**src/rtl/knight_rider_pkg.sv**
```systemverilog
// Shared constants for the knight-rider scanner and its LED fader stage.
package knight_rider_pkg;

  localparam int unsigned PWM_BITS_DEF = 8;
  localparam int unsigned LED_COUNT    = 10;
  localparam int unsigned POS_W        = 4;

  localparam logic [PWM_BITS_DEF-1:0] FULL_BRIGHTNESS = {PWM_BITS_DEF{1'b1}};

endpackage

```
**src/rtl/fader_channel.sv**
```systemverilog
// One LED channel: a brightness register that decays on each step and a registered
// PWM compare against the shared free-running counter.
module fader_channel
  import knight_rider_pkg::*;
#(
  parameter int unsigned PWM_BITS    = PWM_BITS_DEF,
  parameter int unsigned DECAY_SHIFT = 1
) (
  input  logic                CLOCK_50,
  input  logic                reset,
  input  logic                step_tick,
  input  logic                is_current,
  input  logic [PWM_BITS-1:0] pwm_cnt,
  output logic                led
);

  localparam logic [PWM_BITS-1:0] Full = {PWM_BITS{1'b1}};

  logic [PWM_BITS-1:0] brightness_d, brightness_q;
  logic                led_d, led_q;

  // Next brightness: current LED jumps to full, everything else decays; hold between steps.
  always_comb begin
    brightness_d = brightness_q;
    if (step_tick) begin
      brightness_d = is_current ? Full : (brightness_q >> DECAY_SHIFT);
    end
  end

  // PWM compare; full brightness forced on so it never shows a one-cycle gap at wrap.
  always_comb begin
    led_d = (brightness_q == Full) | (pwm_cnt < brightness_q);
  end

  // Brightness and LED drive registers.
  always_ff @(posedge CLOCK_50 or posedge reset) begin
    if (reset) begin
      brightness_q <= '0;
      led_q        <= 1'b0;
    end else begin
      brightness_q <= brightness_d;
      led_q        <= led_d;
    end
  end

  assign led = led_q;

endmodule

```
**src/rtl/knight_rider_fader.sv**
```systemverilog
// Comet-tail PWM display stage: decodes the scanner position into per-channel
// "is current" strobes, runs the shared PWM counter and flags out-of-range positions.
module knight_rider_fader
  import knight_rider_pkg::*;
#(
  parameter int unsigned NUM_LEDS    = LED_COUNT,
  parameter int unsigned PWM_BITS    = PWM_BITS_DEF,
  parameter int unsigned DECAY_SHIFT = 1
) (
  input  logic                CLOCK_50,
  input  logic                reset,
  input  logic                step_tick,
  input  logic [POS_W-1:0]    pos,
  output logic [NUM_LEDS-1:0] LEDR,
  output logic                pos_err
);

  logic [PWM_BITS-1:0] pwm_cnt_d, pwm_cnt_q;
  logic                pos_err_d, pos_err_q;
  logic                pos_valid;

  // Zero-extended compare so any NUM_LEDS works regardless of POS_W.
  assign pos_valid = (32'(pos) < NUM_LEDS);

  // Free-running PWM counter and sticky out-of-range flag.
  always_comb begin
    pwm_cnt_d = pwm_cnt_q + {{(PWM_BITS-1){1'b0}}, 1'b1};
    pos_err_d = pos_err_q | (step_tick & ~pos_valid);
  end

  // Counter and error flag registers.
  always_ff @(posedge CLOCK_50 or posedge reset) begin
    if (reset) begin
      pwm_cnt_q <= '0;
      pos_err_q <= 1'b0;
    end else begin
      pwm_cnt_q <= pwm_cnt_d;
      pos_err_q <= pos_err_d;
    end
  end

  assign pos_err = pos_err_q;

  // An out-of-range pos matches no channel index, so every channel just decays.
  for (genvar g_ch = 0; g_ch < NUM_LEDS; g_ch++) begin : g_channel
    fader_channel #(
      .PWM_BITS    (PWM_BITS),
      .DECAY_SHIFT (DECAY_SHIFT)
    ) u_channel (
      .CLOCK_50   (CLOCK_50),
      .reset      (reset),
      .step_tick  (step_tick),
      .is_current (32'(pos) == g_ch),
      .pwm_cnt    (pwm_cnt_q),
      .led        (LEDR[g_ch])
    );
  end

endmodule

```
**config.mk**
```make
export PLATFORM = ihp-sg13g2
export DESIGN_NAME = knight_rider_fader
export DESIGN_NICKNAME = d
export VERILOG_FILES = /design/src/rtl/knight_rider_pkg.sv /design/src/rtl/fader_channel.sv /design/src/rtl/knight_rider_fader.sv
export SDC_FILE = /design/constraint.sdc
export NUM_CORES = 1
export LEC_CHECK = 0
export BUFFER_PORTS_ARGS = -buffer_cell sg13g2_buf_4
export CORE_MARGIN = 25
export CORE_UTILIZATION = 55
export DETAILED_ROUTE_END_ITERATION = 12
export MAX_ROUTING_LAYER = Metal4
export PLACE_DENSITY = 0.74
export SLEW_MARGIN = 30
export SYNTH_ARGS = -nofsm -noshare
export SYNTH_HDL_FRONTEND = slang
export SYNTH_SLANG_ARGS = --single-unit
export TNS_END_PERCENT = 100
```
**constraint.sdc**
```tcl
create_clock -name CLOCK_50 -period 2.4 [get_ports CLOCK_50]
set_input_delay 0.24 -clock CLOCK_50 [delete_from_list [all_inputs] [get_ports CLOCK_50]]
set_output_delay 0.24 -clock CLOCK_50 [all_outputs]
set_load 0.03 [all_outputs]
```
==> flow_metrics.env, run 1 <==
export IMPL_status="finished, violations left"
export IMPL_post_drt_wl_per_cell_um=24.93
export IMPL_nWellTaps=0
export IMPL_root_buffer="buf_4"
export IMPL_regArea_um2=4850
export IMPL_cell_internal_pwr_w=0.003166
export IMPL_cp_arrival_ns=1.61
export IMPL_min_period_ns=1.403
export IMPL_core_region_area_um2=17650
export IMPL_synthDistinctLibCells=29
export IMPL_dr_wl_metal4_um=777
export IMPL_setup_viol=0
export IMPL_fmax_mhz=712.7
export IMPL_die_h_um=184.3
export IMPL_grt_ovfl_total=0
export IMPL_drt_wl_total_um=17330
export IMPL_vias_per_cell=6.613
export IMPL_ctsHtreeMaxLevel=4
export IMPL_startpoint_type="register"
export IMPL_fin_crit_sh_pct=58.46
export IMPL_critPathKind="register to register"
export IMPL_grt_pass1_vias=4482
export IMPL_yosys_warnings=1
export IMPL_max_clock_path_buffers=2
export IMPL_die_w_um=184.3
export IMPL_ys_ff_latch=99
export IMPL_p_per_area_nw_per_um2=376.9
export IMPL_dp_hpwl_um=12870
export IMPL_syn_cell_area_um2=9916
export IMPL_whs_ns=0.08879
export IMPL_cts_sinks=99
export IMPL_swShare_pct=19.76
export IMPL_diodes=0
export IMPL_synth_fp_nets=650
export IMPL_p_sw_w=0.0007800
export IMPL_drv_slew=0
export IMPL_syn_avg_cell_area_um2=15.42
export IMPL_ctsResizeCount=0
export IMPL_place_congestion=0.5910
export IMPL_power_frac_comb_pct=11.8
export IMPL_die_area_um2=33960
export IMPL_drv_fanout=1
export IMPL_path_clk_slew_ns=0.04
export IMPL_fillCellCount=926
export IMPL_wirelength_metal2_um=9017
export IMPL_p_leak_nw=506.6
export IMPL_drtPass1Iterations=4
export IMPL_yosys_area_top_type="dfrbpq_1"
export IMPL_synth_commonest_cells="103 x nand2_1, 99 x dfrbpq_1, 82 x o21ai_1"
export IMPL_synth_top_area_share_pct=48.92
export IMPL_drc=0
export IMPL_synth_ff_type="dfrbpq_1"
export IMPL_grt_antenna_before_repair=0
export IMPL_synth_xor_area_share_pct=1.757
export IMPL_vias=4596
export IMPL_synth_most_common_cell="nand2_1"
export IMPL_antenna_left=0
export IMPL_track_usage_pct=9.932
export IMPL_initialDrtViolationCount=308
export IMPL_rsz0062_at_grt="false"
export IMPL_netlist_top_cells_area="dfrbpq_1 49%, nand2_1 7.5%, o21ai_1 7.5%"
export IMPL_cp_max_fo=8
export IMPL_cts_tree="built"
export IMPL_cts_made_buffers=17
export IMPL_hold_buffers=0
export IMPL_numPortBuffers=17
export IMPL_clock_skew_final_ns=0.003272
export IMPL_yosys_area_share_simple_pct=23.13
export IMPL_synth_comb_area_leader="simple AND/OR/NAND/NOR gates"
export IMPL_drive_gt1_share_pct=5.755
export IMPL_fin_setup_tns_ns=0
export IMPL_syn_to_final_growth_pct=5.599
export IMPL_metal3_length_um=7533
export IMPL_irDropWorstVdd_uv=6066
export IMPL_syn_inst=643
export IMPL_hold_violations=0
export IMPL_violations="max-fanout violations"
export IMPL_tightest_slew_ns=0.5170
export IMPL_multi_input_area_um2=4211
export IMPL_insertion_delay_ns=0.34
export IMPL_yosysSeqAreaShare_pct=48.92
export IMPL_worstPathRequired_ns=2.61
export IMPL_synth_area_mux_share_pct=4.392
export IMPL_slew_headroom_pct=79.38
export IMPL_grt_pass1_wl_um=28500
export IMPL_ios=18
export IMPL_rows=35
export IMPL_synth_compound_area_share_pct=13.19
export IMPL_power_frac_seq_pct=64.6
export IMPL_cap_violations=0
export IMPL_post_cts_setup_buffers=0
export IMPL_end_kind="register"
export IMPL_start_util_pct=56.17
export IMPL_grt_max_degree=17
export IMPL_hold_class="input port to register"
export IMPL_nets=691
export IMPL_p_clk_share_pct=23.6
critical path: stages, from the launching register on:
cell and delay [ns]:
dfrbpq_1 0.24, buf_1 0.22, buf_1 0.23, a21oi_1 0.11
nor4_1 0.20, o21ai_1 0.12, o21ai_1 0.06, a22oi_1 0.09
flip-flops by register name, indices dropped and copies added, names as in the netlist:
| register | flops |
|---|---|
| g_channel.u_channel.led | 10 |
| pos_err | 1 |
| pwm_cnt_q | 8 |
| g_channel.u_channel.brightness_q | 80 |
metal layers:
layer	share of wire (%)	track usage, %	up-vias
Metal1	-	-	2342
Metal2	52	18.50	2094
Metal3	43	10.95	160
Metal4	4.5	0.03987	0
Metal5	0	-	-
path summary, 6_finish.rpt:
kind	cells past startpoint	slack (ns)	startpoint	endpoint
max	7	1.0	pwm_cnt_q[1]	g_channel[7].u_channel.led
min	2	0.09	step_tick	g_channel[8].u_channel.brightness_q[7]
max reg2reg	7	1.0	pwm_cnt_q[1]	g_channel[7].u_channel.led
min reg2reg	1	0.28	pos_err	pos_err
max in group asynchronous	5	1.55	reset	g_channel[5].u_channel.brightness_q[1]
min in group asynchronous	3	0.40	reset	g_channel[9].u_channel.brightness_q[6]
power groups by stage:
stage | logic (W) | registers, W | clock network [W]
6_report | 0.000466 | 0.00255 | 0.000931
2_1_floorplan | 0.000364 | 0.00254 | 0
5_1_grt | 0.000523 | 0.00257 | 0.00101
3_3_place_gp | 0.000451 | 0.00256 | 0
3_5_place_dp | 0.000464 | 0.00257 | 0
4_1_cts | 0.000467 | 0.00255 | 0.000948
cells by family after synthesis:
kind of cell	count (synthesis)
flip-flops	99
AND/OR/NAND/NOR	266
buffers and inverters	105
AO/OA/AOI/OAI	137
multiplexers	24
XOR/XNOR	12
stage by stage:
step	instances	instance area [um2]	setup slack, ns	power, W	util, %
after floorplan	643	9916	0.2471	0.002904	-
after global placement	665	10010	0.9857	0.003014	56.69
after detailed placement	665	10010	0.9304	0.003032	56.69
after CTS	695	10470	0.9859	0.003963	59.31
after global routing	695	10470	0.8495	0.004096	59.31
final	695	10470	0.9970	0.003947	59.31
cell type report:
cell class	count	share of cell area, %
flip-flops and latches	99	46.32
multi-input cells	439	40.22
repair buffers	71	6.099
clock buffers	17	3.743
inverters	56	2.946
clock inverters	13	0.6758
cells in the final DEF (no fill, tap or decap):
cell	instances
mux2_1	24
nor3_2	1
nor2b_1	7
xor2_1	5
nand3b_1	8
a21oi_1	27
o21ai_1	82
xnor2_1	7
inv_2	2
nand2b_1	47
inv_1	67
or2_1	2
dfrbpq_1	99
nand4_1	28
nor2_1	20
and3_1	1
buf_8	16
buf_4	18
a22oi_1	24
buf_1	54
nand3_1	36
nand2_2	3
a221oi_1	4
nor3_1	4
and2_1	2
nand2_1	103
nor4_1	4
Note: power is estimated with default switching activity, not from simulation.
==> run 2, diff against run 1 <==
Settings changed: ABC_AREA set to 1.
Clock period 2.4 ns to 1.4 ns, I/O delays scaled along.
==> run 2 against run 1 <==
- the flow still finishes with violations (max-fanout violations)
- sequential share of layout area up 0.24 points
- non-clock buffer count up 19
- critical path depth up 1
- synthesized area down 2.2%
- power up 69%
- cell area down 0.52%
- wire length up 3.5%
- combinational power up 39%
- first-iteration DRC count up 7.1%
==> flow_metrics.env, run 2 <==
export IMPL_status="finished, violations left"
export IMPL_violations="max-fanout violations"
export IMPL_drive_gt1_share_pct=11.90
export IMPL_ff2ff_path_depth=8
export IMPL_fin_setup_tns_ns=0
export IMPL_fin_ws_ns=0.2613
export IMPL_irDropWorstVdd_uv=9771
export IMPL_cap_violations=0
export IMPL_dp_slack_ns=0.2799
export IMPL_nWellTaps=0
export IMPL_initialDrtViolationCount=330
export IMPL_path_clk_slew_ns=0.04
export IMPL_nets=702
export IMPL_drv_slew=0
export IMPL_crit_top_cell="nand2_1"
export IMPL_yosys_area_top_type="dfrbpq_1"
export IMPL_r2r_start="pwm_cnt_q[2]"
export IMPL_critPathSlowestCell="dfrbpq_1"
export IMPL_regMostFlops="g_channel.u_channel.brightness_q"
export IMPL_dp_cells=675
export IMPL_die_h_um=182.8
export IMPL_start_util_pct=57.17
export IMPL_stdcell_area_um2=10420
export IMPL_place_congestion=0.5752
export IMPL_slowest_delay_ns=0.33
export IMPL_grt_max_degree=17
export IMPL_p_leak_nw=467.9
export IMPL_core_region_area_um2=16960
export IMPL_fin_crit_sh_pct=81.33
export IMPL_ios=18
export IMPL_slew_headroom_pct=87.76
export IMPL_end_kind="register"
export IMPL_cts_made_buffers=17
export IMPL_r2r_end="g_channel[3].u_channel.led"
export IMPL_vias=4655
export IMPL_worstPathRequired_ns=1.62
export IMPL_ctsHtreeMaxLevel=4
export IMPL_clock_skew_final_ns=0.01120
export IMPL_yosys_warnings=1
export IMPL_syn_inst=628
export IMPL_rrSetupSlack_ns=0.26
export IMPL_numPortBuffers=17
export IMPL_grt_ovfl_total=0
export IMPL_critPathKind="register to register"
export IMPL_grt_antenna_before_repair=0
export IMPL_root_buffer="buf_4"
export IMPL_path_cells="buf_1 -> nand2_1 -> nor2_1 -> nor3_2 -> nand2_1 -> nand2_1 -> nand2_1 -> a21oi_1"
export IMPL_min_period_ns=1.139
export IMPL_fin_util_pct=61.40
export IMPL_tightest_slew_ns=0.3069
export IMPL_synth_fp_nets=635
export IMPL_fmax_mhz=878.2
export IMPL_layout_cells_non_filler=706
export IMPL_ys_ff_latch=99
export IMPL_diodes=0
export IMPL_syn_to_final_growth_pct=7.409
export IMPL_p_per_area_nw_per_um2=639.5
export IMPL_track_usage_pct=10.26
export IMPL_drt_wl_total_um=17940
export IMPL_grt_pass1_vias=4504
export IMPL_dp_hpwl_um=13310
export IMPL_antenna_left=0
export IMPL_insertion_delay_ns=0.34
export IMPL_hold_violations=0
export IMPL_synth_ff_type="dfrbpq_1"
export IMPL_netlist_top_cells_area="dfrbpq_1 50%, o21ai_1 15%, a22oi_1 4.4%"
export IMPL_die_area_um2=33410
export IMPL_synth_commonest_cells="159 x o21ai_1, 99 x dfrbpq_1, 77 x inv_1"
export IMPL_rows=34
export IMPL_max_clock_path_buffers=2
export IMPL_vias_per_cell=6.593
export IMPL_hold_class="input port to asynchronous set/reset pin"
export IMPL_synthDistinctLibCells=28
export IMPL_post_drt_wl_per_cell_um=25.41
export IMPL_crit_path_start="pwm_cnt_q[2]"
export IMPL_mostFrequentLayoutCell="o21ai_1"
export IMPL_drtPass1Iterations=5
export IMPL_syn_avg_cell_area_um2=15.44
export IMPL_grt_pass1_wl_um=29030
export IMPL_setup_viol=0
export IMPL_largest_reg_flops=80
export IMPL_drc=0
export IMPL_die_w_um=182.8
export IMPL_cp_arrival_ns=1.36
export IMPL_synth_top_area_share_pct=50.02
export IMPL_yosysSeqAreaShare_pct=50.02
export IMPL_rsz0062_at_grt="false"
export IMPL_cp_max_fo=8
export IMPL_startpoint_type="register"
export IMPL_synth_most_common_cell="o21ai_1"
export IMPL_cts_tree="built"
export IMPL_cts_sinks=99
export IMPL_syn_cell_area_um2=9698
export IMPL_placed_cell_area_um2=9937
export IMPL_layout_common_cells="159 x o21ai_1, 99 x dfrbpq_1, 89 x inv_1, 63 x buf_1, 51 x nand2_1"
export IMPL_drv_fanout=1
run 2: cell count changes in the layout (fill, tap and decap cells not counted), moves of 19 or more:
cell	delta
nor2_1	+28
nand2_1	-52
inv_1	+22
nand4_1	-19
nand2b_1	-45
o21ai_1	+77
run 2: area by class of cell:
cell class                      count  area, um2
Sequential cell                    99       4850
Multi-Input combinational cell    404       3808
Clock inverter                     13      70.76
Timing Repair Buffer               90      802.0
Inverter                           83      493.5
Fill cell                         875       6548
Clock buffer                       17      391.9
run 2: worst max path at each step:
stage                                                  end  slack, ns  depth (start not counted)
floorplan           g_channel[0].u_channel.brightness_q[0]       0.19                          1
global placement                g_channel[6].u_channel.led       0.31                          8
detailed placement              g_channel[3].u_channel.led       0.28                          8
CTS                             g_channel[3].u_channel.led       0.26                          8
global route                    g_channel[3].u_channel.led       0.17                          8
finish                          g_channel[3].u_channel.led       0.26                          8
run 2: timing repair:
action,4_1_cts,5_1_grt
hold buffers,1,0
hold endpoints to repair,1,0
setup buffers,0,0
resized for setup,0,0
run 2: cells by family after synthesis:
group	Yosys count	share of synthesized area (%)
flip-flops	99	50.02
multiplexers	9	1.684
AND/OR/NAND/NOR	168	15.18
AO/OA/AOI/OAI	220	21.35
XOR/XNOR	7	1.048
buffers and inverters	125	10.72
run 2: metal layers:
layer	routed length [um]	share of wire [%]	vias to the layer above	track usage, %
Metal1	-	-	2349	-
Metal2	9015	50	2113	18.42
Metal3	7923	44	193	11.64
Metal4	1002	5.6	0	0.3209
Metal5	0	0	-	-
run 2: report_power, final:
group | internal, W | total (W) | switching [W]
logic | 0.000256 | 0.000646 | 0.000390
registers | 0.00422 | 0.00441 | 0.000196
clock network | 0.000891 | 0.00160 | 0.000709
total | 0.00537 | 0.00666 | 0.00130
run 2: through the flow:
step	hold slack (ns)	total power (W)
finish	0.06174	0.006661
global route	0.04977	0.006923
CTS	0.05786	0.006693
detailed placement	0.2816	0.005089
global placement	0.2835	0.005058
floorplan	0.2529	0.004871
run 2: worst max-delay path, delay by kind of cell, from the launching register on:
kind                   cells  cell delay (ns)
AO/OA/AOI/OAI              1             0.06
buffers and inverters      1             0.23
flip-flops                 1             0.33
AND/OR/NAND/NOR            6             0.42
==> run 3, diff against run 2 <==
Settings changed: ABC_AREA 1 to 0.
Clock period 1.4 ns to 1.15 ns, I/O delays scaled along.
==> run 3 against run 2 <==
- the run still ends with max-fanout violations unresolved
- setup slack worse by 0.19 ns
- wire length down 1.5%
- combinational power up 56%
- largest power group unchanged
- cell count up 2.4%
- sequential power up 21%
- clock power up 22%
- non-clock buffer count up 9
- critical endpoint is now pwm_cnt_q[7]
- register-to-register slack worse by 0.19 ns
- cell area up 3.8%
- global-route usage down 0.12 points
==> flow_metrics.env, run 3 (synthesized netlist as in run 1, its figures left out) <==
export IMPL_grt_antenna_before_repair=0
export IMPL_slowest_delay_ns=0.21
export IMPL_fin_setup_tns_ns=0
export IMPL_initialDrtViolationCount=309
export IMPL_p_leak_nw=490.3
export IMPL_status="finished, violations left"
export IMPL_cts_made_buffers=17
export IMPL_wirelength_metal2_um=9166
export IMPL_cap_violations=0
export IMPL_regArea_um2=4854
export IMPL_drv_fanout=1
export IMPL_p_per_area_nw_per_um2=766.0
export IMPL_drt_wl_total_um=17670
export IMPL_hold_class="input port to register"
export IMPL_swShare_pct=19.96
export IMPL_die_w_um=184.3
export IMPL_fin_util_pct=61.27
export IMPL_vias=4756
export IMPL_grt_pass1_vias=4621
export IMPL_clock_skew_final_ns=0.008408
export IMPL_irDropWorstVdd_uv=9344
export IMPL_mostFrequentLayoutCell="nand2_1"
export IMPL_cell_internal_pwr_w=0.006632
export IMPL_syn_to_final_growth_pct=9.095
export IMPL_r2r_start="pwm_cnt_q[0]"
export IMPL_end_kind="register"
export IMPL_post_cts_setup_buffers=0
export IMPL_drive_gt1_share_pct=8.990
export IMPL_grt_pass1_wl_um=28920
export IMPL_violations="max-fanout violations"
export IMPL_hp_start="pos[2]"
export IMPL_antenna_left=0
export IMPL_nets=719
export IMPL_fillCellCount=922
export IMPL_cts_sinks=99
export IMPL_die_area_um2=33960
export IMPL_min_period_ns=1.082
export IMPL_place_congestion=0.5724
export IMPL_hold_violations=0
export IMPL_vias_per_cell=6.578
export IMPL_rows=35
export IMPL_nWellTaps=0
export IMPL_power_frac_comb_pct=12.2
export IMPL_drtPass1Iterations=4
export IMPL_fin_crit_sh_pct=94.07
export IMPL_drc=0
export IMPL_largest_reg_flops=80
export IMPL_start_util_pct=56.17
export IMPL_root_buffer="buf_4"
export IMPL_die_h_um=184.3
export IMPL_worstPathRequired_ns=1.37
export IMPL_path_cells="buf_4 -> nand2_1 -> nor3_2 -> nand3_1 -> or2_1 -> xnor2_1"
export IMPL_cts_tree="built"
export IMPL_cp_max_fo=8
export IMPL_critPathBufInv=1
export IMPL_tightest_slew_ns=0.2996
export IMPL_critPathKind="register to register"
export IMPL_highest_layer="Metal4"
export IMPL_metal3_length_um=7670
export IMPL_insertion_delay_ns=0.34
export IMPL_max_clock_path_buffers=2
export IMPL_power_frac_seq_pct=64.2
export IMPL_slew_headroom_pct=88.05
export IMPL_whs_endpoint="pos_err"
export IMPL_p_clk_share_pct=23.6
export IMPL_grt_max_degree=17
export IMPL_diodes=0
export IMPL_ff2ff_path_depth=6
export IMPL_fmax_mhz=924.3
export IMPL_post_drt_wl_per_cell_um=24.44
export IMPL_r2r_end="pwm_cnt_q[7]"
export IMPL_ctsHtreeMaxLevel=4
export IMPL_ios=18
export IMPL_setup_viol=0
export IMPL_startpoint_type="register"
export IMPL_rsz0062_at_grt="false"
export IMPL_numPortBuffers=17
export IMPL_core_region_area_um2=17650
export IMPL_drv_slew=0
export IMPL_grt_ovfl_total=0
export IMPL_p_sw_w=0.001654
export IMPL_multi_input_area_um2=4211
export IMPL_whs_path_depth=3
export IMPL_layout_common_cells="103 x nand2_1, 97 x dfrbpq_1, 82 x o21ai_1, 66 x inv_1, 59 x buf_1"
export IMPL_dr_wl_metal4_um=837
export IMPL_track_usage_pct=10.14
export IMPL_rrSetupSlack_ns=0.07
export IMPL_critPathSlowestCell="dfrbpq_1"
export IMPL_path_clk_slew_ns=0.04
export IMPL_regMostFlops="g_channel.u_channel.brightness_q"
export IMPL_dp_hpwl_um=13160
export IMPL_crit_family="simple AND/OR/NAND/NOR gates"
export IMPL_cp_arrival_ns=1.30
==> run 3: cell count changes in the layout (fill, tap and decap cells not counted), moves of 17 or more <==
| cell | previous run | this run |
|---|---|---|
| nor2_2 | 17 | 0 |
| nand3_1 | 19 | 36 |
| nand4_1 | 9 | 28 |
| nand2_1 | 51 | 103 |
| inv_1 | 89 | 66 |
| o21ai_1 | 159 | 82 |
| nand2b_1 | 2 | 47 |
| nor2_1 | 48 | 20 |
==> run 3: power by group through the flow <==
stage               logic (W)  registers, W  clock network (W)
floorplan            0.000760       0.00528                  0
global placement     0.000964       0.00535                  0
detailed placement    0.00100       0.00536                  0
CTS                   0.00101       0.00532            0.00200
global route          0.00112       0.00536            0.00215
finish                0.00101       0.00532            0.00196
==> run 3: layout make-up <==
type,count,share of cell area [%]
sequential,99,44.87
inverter,56,2.902
clock inverter,13,0.6541
timing repair buffer,99,9.024
multi-input combinational,439,38.93
clock buffer,17,3.623
==> run 3: routing by layer <==
metal / track usage [%] / vias up
Metal1: - / 2405
Metal2: 18.86 / 2185
Metal3: 11.13 / 166
Metal4: 0.1329 / 0
Metal5: - / -
==> run 3: worst max path at each step <==
stage	start	to	slack (ns)	cells after the start
floorplan	pwm_cnt_q[0]	g_channel[1].u_channel.led	0.21	8
global placement	pwm_cnt_q[4]	g_channel[6].u_channel.led	0.13	6
global route	pwm_cnt_q[0]	pwm_cnt_q[7]	0.002	6
detailed placement	pwm_cnt_q[4]	g_channel[3].u_channel.led	0.05	6
finish	pwm_cnt_q[0]	pwm_cnt_q[7]	0.07	6
CTS	pwm_cnt_q[4]	g_channel[3].u_channel.led	0.04	6
==> run 3: tightest hold or removal path: stages <==
cell	delay, ns
buf_4	0.08
o21ai_1	0.08
nand2b_1	0.05
==> run 3: metrics by stage <==
stage | std cells | hold WS (ns) | area (um2) | worst slack [ns] | total power [W]
floorplan | 643 | 0.2485 | 9921 | 0.2103 | 0.006041
global placement | 692 | 0.2839 | 10320 | 0.1265 | 0.006319
detailed placement | 692 | 0.2953 | 10320 | 0.05411 | 0.006361
CTS | 723 | 0.02174 | 10800 | 0.04361 | 0.008329
global route | 723 | 0.01603 | 10820 | 0.001802 | 0.008625
finish | 723 | 0.03982 | 10820 | 0.06815 | 0.008286
==> run 3: repair_timing <==
action                                  in CTS  in global routing
endpoints found under the setup margin       0                  5
hold buffers                                 1                  0
gates resized for setup                      0                  8
endpoints found under the hold margin        1                  0
